--- src/rtl/program_sequencer_pkg.sv ---
// program_sequencer_pkg: shared defaults and operation-select encoding for the program sequencer.
package program_sequencer_pkg;

    localparam int DEF_ADDR_WIDTH  = 8;
    localparam int DEF_STACK_DEPTH = 4;

    typedef enum logic [2:0] {
        OP_HOLD,
        OP_INC,
        OP_LOAD,
        OP_BRANCH,
        OP_CALL,
        OP_RET
    } op_e;

endpackage

--- src/rtl/ret_stack.sv ---
// ret_stack: LIFO of return addresses with pointer counting 0..DEPTH.
// Ports: clk, reset (async, active-low), push, pop, data_in, data_out (top entry),
//        empty (ptr==0), full (ptr==DEPTH).
// Push while full and pop while empty are ignored; the caller reports those errors.
module ret_stack
    import program_sequencer_pkg::*;
#(
    parameter int WIDTH = DEF_ADDR_WIDTH,
    parameter int DEPTH = DEF_STACK_DEPTH
) (
    input  logic             clk,
    input  logic             reset,
    input  logic             push,
    input  logic             pop,
    input  logic [WIDTH-1:0] data_in,
    output logic [WIDTH-1:0] data_out,
    output logic             empty,
    output logic             full
);

    localparam int PW = $clog2(DEPTH + 1);
    localparam int AW = $clog2(DEPTH);

    logic [WIDTH-1:0] mem_q [DEPTH];
    logic [PW-1:0]    ptr_q;
    logic [PW-1:0]    ptr_d;
    logic [PW-1:0]    top;
    logic             do_push;
    logic             do_pop;

    assign empty    = ptr_q == '0;
    assign full     = ptr_q == PW'(DEPTH);
    assign top      = ptr_q - 1'b1;
    assign data_out = mem_q[top[AW-1:0]];
    assign do_push  = push && !full;
    assign do_pop   = pop && !empty;

    always_comb begin
        ptr_d = ptr_q;
        ptr_d = do_push ? ptr_q + 1'b1 : do_pop ? ptr_q - 1'b1 : ptr_q;
    end

    always_ff @(posedge clk or negedge reset) begin
        if (!reset) ptr_q <= '0;
        else        ptr_q <= ptr_d;
    end

    // Contents are not reset: with ptr at 0 stale entries are unreachable.
    always_ff @(posedge clk) begin
        if (do_push) mem_q[ptr_q[AW-1:0]] <= data_in;
    end

endmodule

--- src/rtl/program_sequencer.sv ---
// program_sequencer: program counter with increment, jump, call/return stack and sticky stack error.
// Ports: clk, reset (async, active-low), enable/load/call/ret requests,
//        [branch_rel when PC_BRANCH_REL_EN is defined], counter_in (target/offset),
//        counter_out (registered address), stack_empty, stack_full, stack_err (sticky).
// Priority: ret > call > branch_rel > load > enable > hold.
module program_sequencer
    import program_sequencer_pkg::*;
#(
    parameter int ADDR_WIDTH  = DEF_ADDR_WIDTH,
    parameter int STACK_DEPTH = DEF_STACK_DEPTH
) (
    input  logic                  clk,
    input  logic                  reset,
    input  logic                  enable,
    input  logic                  load,
    input  logic                  call,
    input  logic                  ret,
`ifdef PC_BRANCH_REL_EN
    input  logic                  branch_rel,
`endif
    input  logic [ADDR_WIDTH-1:0] counter_in,
    output logic [ADDR_WIDTH-1:0] counter_out,
    output logic                  stack_empty,
    output logic                  stack_full,
    output logic                  stack_err
);

    op_e                   op;
    logic                  br;
    logic                  push;
    logic                  pop;
    logic                  err_q;
    logic                  err_d;
    logic [ADDR_WIDTH-1:0] pc_q;
    logic [ADDR_WIDTH-1:0] pc_d;
    logic [ADDR_WIDTH-1:0] ret_addr;

`ifdef PC_BRANCH_REL_EN
    assign br = branch_rel;
`else
    assign br = 1'b0;
`endif

    // A failed call/ret holds the PC and only raises the error flag.
    always_comb begin
        op    = ret ? OP_RET : call ? OP_CALL : br ? OP_BRANCH : load ? OP_LOAD : enable ? OP_INC : OP_HOLD;
        push  = (op == OP_CALL) && !stack_full;
        pop   = (op == OP_RET) && !stack_empty;
        err_d = err_q | ((op == OP_CALL) && stack_full) | ((op == OP_RET) && stack_empty);
        pc_d  = pop                ? ret_addr :
                push               ? counter_in :
                (op == OP_BRANCH)  ? pc_q + counter_in :
                (op == OP_LOAD)    ? counter_in :
                (op == OP_INC)     ? pc_q + 1'b1 :
                                     pc_q;
    end

    always_ff @(posedge clk or negedge reset) begin
        if (!reset) begin
            pc_q  <= '0;
            err_q <= 1'b0;
        end else begin
            pc_q  <= pc_d;
            err_q <= err_d;
        end
    end

    ret_stack #(
        .WIDTH (ADDR_WIDTH),
        .DEPTH (STACK_DEPTH)
    ) u_stack (
        .clk      (clk),
        .reset    (reset),
        .push     (push),
        .pop      (pop),
        .data_in  (pc_q + 1'b1),
        .data_out (ret_addr),
        .empty    (stack_empty),
        .full     (stack_full)
    );

    assign counter_out = pc_q;
    assign stack_err   = err_q;

endmodule

--- config.mk ---
export PLATFORM = asap7
export DESIGN_NAME = program_sequencer
export DESIGN_NICKNAME = d
export VERILOG_FILES = /design/src/rtl/program_sequencer_pkg.sv /design/src/rtl/ret_stack.sv /design/src/rtl/program_sequencer.sv
export SDC_FILE = /design/constraint.sdc
export NUM_CORES = 1
export LEC_CHECK = 0
export ABC_AREA = 1
export ABC_CLOCK_PERIOD_IN_PS = 440
export BUFFER_PORTS_ARGS = -buffer_cell BUFx2_ASAP7_75t_R
export CORE_MARGIN = 1.2
export CORE_UTILIZATION = 55
export CORNER = BC
export CTS_CLUSTER_DIAMETER = 10
export CTS_CLUSTER_SIZE = 25
export DETAILED_ROUTE_END_ITERATION = 10
export MAX_ROUTING_LAYER = M5
export PLACE_DENSITY = 0.83
export SYNTH_ARGS = -nofsm -noshare
export SYNTH_HDL_FRONTEND = slang
export SYNTH_SLANG_ARGS = --single-unit
--- constraint.sdc ---
# times in ps, capacitances in fF
create_clock -name clk -period 440 [get_ports clk]
set_input_delay 22 -clock clk [delete_from_list [all_inputs] [get_ports clk]]
set_output_delay 22 -clock clk [all_outputs]
set_load 1 [all_outputs]
==> impl_metrics.yaml, run 1 <==
routing:
  wl_m4_um: 47
  wl_m3_um: 301
  drt_wl_total_um: 640
  dr.pass1.iters: 3
  wire_per_inst_um: 1.62
  topRoutingLayerUsed: "M5"
  viasPerCell: 6.23
  m2_length_um: 278
  drc: 0
  ant_nets: 0
  initialDrtViolationCount: 43
  vias: 2454
power_and_ir_drop:
  power.total_uw: 976
  power_density_nw_per_um2: 23300
  leakage_nw: 22.2
  peakVddDrop_mv: 4.32
clock_network:
  root_buffer: "BUFx2"
  cts_sinks: 44
  clk_latency_ps: 42
  htree_levels: 2
  clk_path_buf_depth: 2
  post-cts-setup-buffers: 0
  clk_pin_slew_worst_paths_ps: 33
  cts_buffers: 5
  cts_tree: "built"
setup_path:
  critPathMaxFanout: 13
  cp.required_ps: 480
  cp.buffers_inverters: 1
  critPathCaptureType: "flop"
  path_class: "reg -> reg"
  slowest_delay_ps: 70
  crit_path_top_delay_cell: "DFFASRHQNx1"
  crit_arrival_ps: 298
  cp_common_cell: "OAI21x1"
  path_cells: "NAND2x2 > OAI21x1 > NAND3x2 > INVx5 > NAND2x1 > OAI21x1"
  crit_path_start_kind: "flop"
  crit_family: "simple AND/OR/NAND/NOR gates"
final_layout:
  diodes: 0
  nets: 349
  layout-drive-gt1-share_pct: 21.1
  final_common_cell: "INVx1"
  area_growth_pct: 12.9
  postLayoutCellArea_um2: 41.9
  most-common-layout-cells: "INVx1 (59), NOR2x1 (41), BUFx2 (35)"
  instances_no_fill: 394
die:
  ios: 25
  rows: 29
  die_w_um: 10.6
  die-area_um2: 113
  core_area_um2: 63.8
  die_height_um: 10.6
  start_util_pct: 58.1
logic_synthesis:
  seq_area_frac_synth_pct: 37.4
  synth_area_um2: 37.1
  synth.top_cells.by_area: "DFFHQNx1 (25%), DFFASRHQNx1 (12%), NOR2x1 (9.7%)"
  yosys.area.top_type_share_pct: 25.1
  ys_seq_elements: 44
  synthCells: 297
  synth_cell_type_count: 27
  ys_warn_count: 1
  synth_top_area_cell: "DFFHQNx1"
  avgSynthCellArea_um2: 0.125
placement:
  dp_slack_ps: 189
  dp_cells: 380
  hpwl_um: 480
  numPortBuffers: 24
  place_area_um2: 40.1
  gp_congestion: 0.562
timing:
  skew_ps: 3.93
  finalSetupViolCount: 0
  worst-slew-pin-transition_ps: 124
  fmax_mhz: 3880
  fin_setup_tns_ps: 0
  timing.final.hold_violations: 0
  slew_violations: 0
  rsz0062_at_grt: "no"
  maxSlewHeadroom_pct: 61.2
  fin_crit_ps: 258
  worst_slack_ps: 182
  period_share_pct: 58.6
global_route:
  grt_max_degree: 15
  grt_pass1_vias: 2280
  overflow: 0
  grt_pass1_wl_mm: 1.07
  track_usage_pct: 9.60
outcome:
  outcome: "finished clean"
hold_path:
  hp-class: "in -> reg"
run:
  cap_violations: 0
-- worst register-to-register path, stage by stage (launching register included) --
cell and delay [ps]:
DFFASRHQNx1 70, NAND2x2 36, OAI21x1 52, NAND3x2 56, INVx5 21, NAND2x1 15
OAI21x1 9
-- cell type report --
class / instances / area, um2
tie: 12 / 0.525
multi-input combinational: 180 / 19.5
fill: 328 / 21.9
inverter: 62 / 2.80
clock buffer: 8 / 1.36
timing repair buffer: 30 / 2.19
tap: 58 / 1.69
sequential: 44 / 13.9
-- per-stage QoR --
step / hold slack [ps] / utilization [%]
floorplan: 5.10 / -
global placement: 26.1 / 62.8
detailed placement: 26.0 / 62.8
CTS: 0.479 / 65.4
global route: 0.779 / 65.7
finish: 0.245 / 65.7
-- synth_stat cells --
library cell and count:
NOR2x2 5, NAND3x1 1, NAND2x2 1, BUFx4f 1
DFFASRHQNx1 12, NAND2x1 12, XOR2x2 7, AOI211x1 1
INVx2 2, TIEHIx1 1, DFFHQNx1 32, AND3x1 5
NOR2x1 41, NAND3x2 1, INVx5 1, BUFx6f 1
INVx1 59, BUFx3 5, AND2x2 10, OA21x2 6
AO21x1 27, AO221x1 1, AOI22x1 16, OAI21x1 19
BUFx2 3, NOR3x1 2, AOI21x1 25
-- repair_timing --
action | CTS | global route
hold endpoints to repair | 13 | 2
resized for setup | 0 | 0
hold buffers | 4 | 2
-- path summary, 6_finish.rpt --
check                      cells after the start                             to                           from  slack (ps)
max                                            6     counter_out[3]$_DFFE_PN0P_   u_stack.ptr_q[0]$_DFFE_PN0P_         182
min                                            5     counter_out[2]$_DFFE_PN0P_                  counter_in[2]         0.2
max reg2reg                                    6     counter_out[3]$_DFFE_PN0P_   u_stack.ptr_q[0]$_DFFE_PN0P_         182
min reg2reg                                    3  u_stack.mem_q[1][6]$_DFFE_PP_  u_stack.mem_q[1][6]$_DFFE_PP_          48
max in group asynchronous                      4     counter_out[1]$_DFFE_PN0P_                          reset         414
min in group asynchronous                      4            stack_err$_DFF_PN0_                          reset          12
-- sequential cells by signal (all words and copies together), names as in the netlist --
| name | count |
|---|---|
| counter_out | 8 |
| u_stack.ptr_q | 3 |
| u_stack.mem_q | 32 |
| stack_err | 1 |
-- cells by family (layout without fill, tap and decap cells) --
| family | after synthesis | count (layout) | share of synthesized area, % |
|---|---|---|---|
| AO/OA/AOI/OAI | 95 | 95 | 29.0 |
| XOR/XNOR | 7 | 7 | 3.02 |
| buffers and inverters | 72 | 100 | 10.0 |
| flip-flops | 44 | 44 | 37.4 |
| other | 1 | 12 | 0.118 |
| AND/OR/NAND/NOR | 78 | 78 | 20.5 |
-- routing by layer --
| metal | vias to the layer above | track usage, % |
|---|---|---|
| M1 | 1003 | - |
| M2 | 1332 | 18.3 |
| M3 | 107 | 14.3 |
| M4 | 12 | 1.70 |
| M5 | 0 | 1.46 |
| M6 | 0 | - |
| M7 | - | - |
-- where the power goes --
part / internal, mW / leakage [nW] / switching, mW
sequential: 0.283 / 6.35 / 0.0572
clock: 0.0815 / 1.22 / 0.0534
combinational: 0.200 / 14.6 / 0.300
Power figures use the tool's default switching activity.
==> run 2, diff against run 1 <==
Settings changed: ABC_CLOCK_PERIOD_IN_PS 440 to 240.
Clock period 440 ps to 240 ps, I/O delays scaled along.
==> run 2 against run 1 <==
  * Power increased by 73%
  * Global-route usage increased by 0.43 points
  * Largest cell class unchanged
  * Highest routed layer unchanged
  * Count of clock-buffer cells in the layout fell by 3
  * Non-clock buffer count rose by 14
  * Critical path type unchanged
  * Die area unchanged
  * Largest power group unchanged
  * Cell count increased by 3.3%
  * Wire length grew 2.2%
==> impl_metrics.yaml, run 2 (same netlist as run 1, synthesis figures left out) <==
timing:
  maxSlewHeadroom_pct: 80.5
  rsz0062_at_grt: "no"
  fin_setup_tns_ps: 0
  slew_violations: 0
  fmax_mhz: 4820
  timing.final.hold_violations: 0
  fin_crit_ps: 208
  skew_ps: 3.99
  period_share_pct: 86.5
  finalSetupViolCount: 0
  worst-slew-pin-transition_ps: 62.2
global_route:
  track_usage_pct: 10.0
  grt_max_degree: 14
  grt_pass1_wl_mm: 1.11
  overflow: 0
  grt_pass1_vias: 2390
clock_network:
  cts_tree: "built"
  root_buffer: "BUFx2"
  cts_buffers: 5
  clk_pin_slew_worst_paths_ps: 29
  clk_latency_ps: 41
  cts_sinks: 44
  clk_path_buf_depth: 2
  htree_levels: 2
placement:
  numPortBuffers: 24
  dp_cells: 387
  gp_congestion: 0.582
  hpwl_um: 505
  place_area_um2: 40.7
final_layout:
  final_common_cell: "INVx1"
  instances_no_fill: 407
  diodes: 0
  nets: 363
  postLayoutCellArea_um2: 42.2
  layout-drive-gt1-share_pct: 24.1
  largest_register_ffs: 32
  area_growth_pct: 13.7
  most-common-layout-cells: "INVx1 (59), BUFx2 (42), NOR2x1 (41)"
die:
  die-area_um2: 113
  start_util_pct: 58.1
  die_height_um: 10.6
  die_w_um: 10.6
  rows: 29
  core_area_um2: 63.8
  ios: 25
setup_path:
  critPathCaptureType: "flop"
  path_class: "reg -> reg"
  critPathMaxFanout: 9
  reg2reg_depth: 6
  cp.required_ps: 268
  crit_path_start_kind: "flop"
  crit_arrival_ps: 235
routing:
  drt_wl_total_um: 654
  ant_nets: 0
  wire_per_inst_um: 1.61
  viasPerCell: 6.21
  drc: 0
  dr.pass1.iters: 2
  initialDrtViolationCount: 22
  vias: 2526
power_and_ir_drop:
  power_density_nw_per_um2: 40000
  leakage_nw: 22.2
  peakVddDrop_mv: 7.08
run:
  cap_violations: 0
outcome:
  outcome: "finished clean"
hold_path:
  hp-class: "in -> async"
run 2: metal layers:
| metal | track usage [%] | vias to the layer above | share of wire [%] | wire length [um] |
|---|---|---|---|---|
| M1 | - | 1030 | - | - |
| M2 | 18.0 | 1369 | 41 | 265 |
| M3 | 15.2 | 116 | 48 | 312 |
| M4 | 2.02 | 11 | 9.2 | 60 |
| M5 | 2.24 | 0 | 2.4 | 16 |
| M6 | - | 0 | 0 | 0 |
| M7 | - | - | 0 | 0 |
run 2: path summary, 6_finish.rpt:
path	from	end	slack [ps]
setup / recovery	u_stack.ptr_q[1]$_DFFE_PN0P_	counter_out[5]$_DFFE_PN0P_	32
max in group asynchronous	reset	counter_out[5]$_DFFE_PN0P_	222
min in group clk	counter_in[2]	counter_out[2]$_DFFE_PN0P_	4
hold reg to reg	u_stack.mem_q[0][0]$_DFFE_PP_	u_stack.mem_q[0][0]$_DFFE_PP_	48
setup reg to reg	u_stack.ptr_q[1]$_DFFE_PN0P_	counter_out[5]$_DFFE_PN0P_	32
hold / removal	reset	u_stack.ptr_q[2]$_DFFE_PN0P_	4
run 2: what timing repair did:
action | CTS | global route
setup buffers | 0 | 0
hold endpoints to repair | 21 | 0
resized for setup | 0 | 0
hold buffers | 13 | 0
run 2: cell type report:
cell class / count / area, um2
fillers: 317 / 21.7
multi-input cells: 180 / 19.5
flip-flops and latches: 44 / 13.9
repair buffers: 44 / 3.31
inverters: 62 / 2.80
well taps: 58 / 1.69
tie cells: 12 / 0.525
clock buffers: 5 / 0.365
clock inverters: 2 / 0.146
run 2: power by group:
part	switching, mW	internal, mW	total (mW)
logic	0.561	0.384	0.945
registers	0.0975	0.519	0.617
clock network	0.0936	0.0333	0.127
total	0.752	0.937	1.69
run 2: worst max-delay path, cell delays in order, from the launching register on:
cell	delay (ps)
DFFASRHQNx1	67
NAND2x2	32
OAI21x1	26
BUFx3	30
AOI21x1	15
NOR2x1	11
AOI21x1	9
run 2: metrics by stage:
stage | hold slack (ps) | setup slack [ps] | util (%) | power (mW)
detailed placement | 15.7 | 36.1 | 63.8 | 1.57
finish | 3.60 | 32.4 | 66.1 | 1.69
CTS | 1.99 | 33.4 | 66.1 | 1.69
floorplan | -4.90 | 62.4 | - | 1.44
global route | 3.19 | 25.6 | 66.1 | 1.75
global placement | 15.9 | 40.1 | 63.8 | 1.56
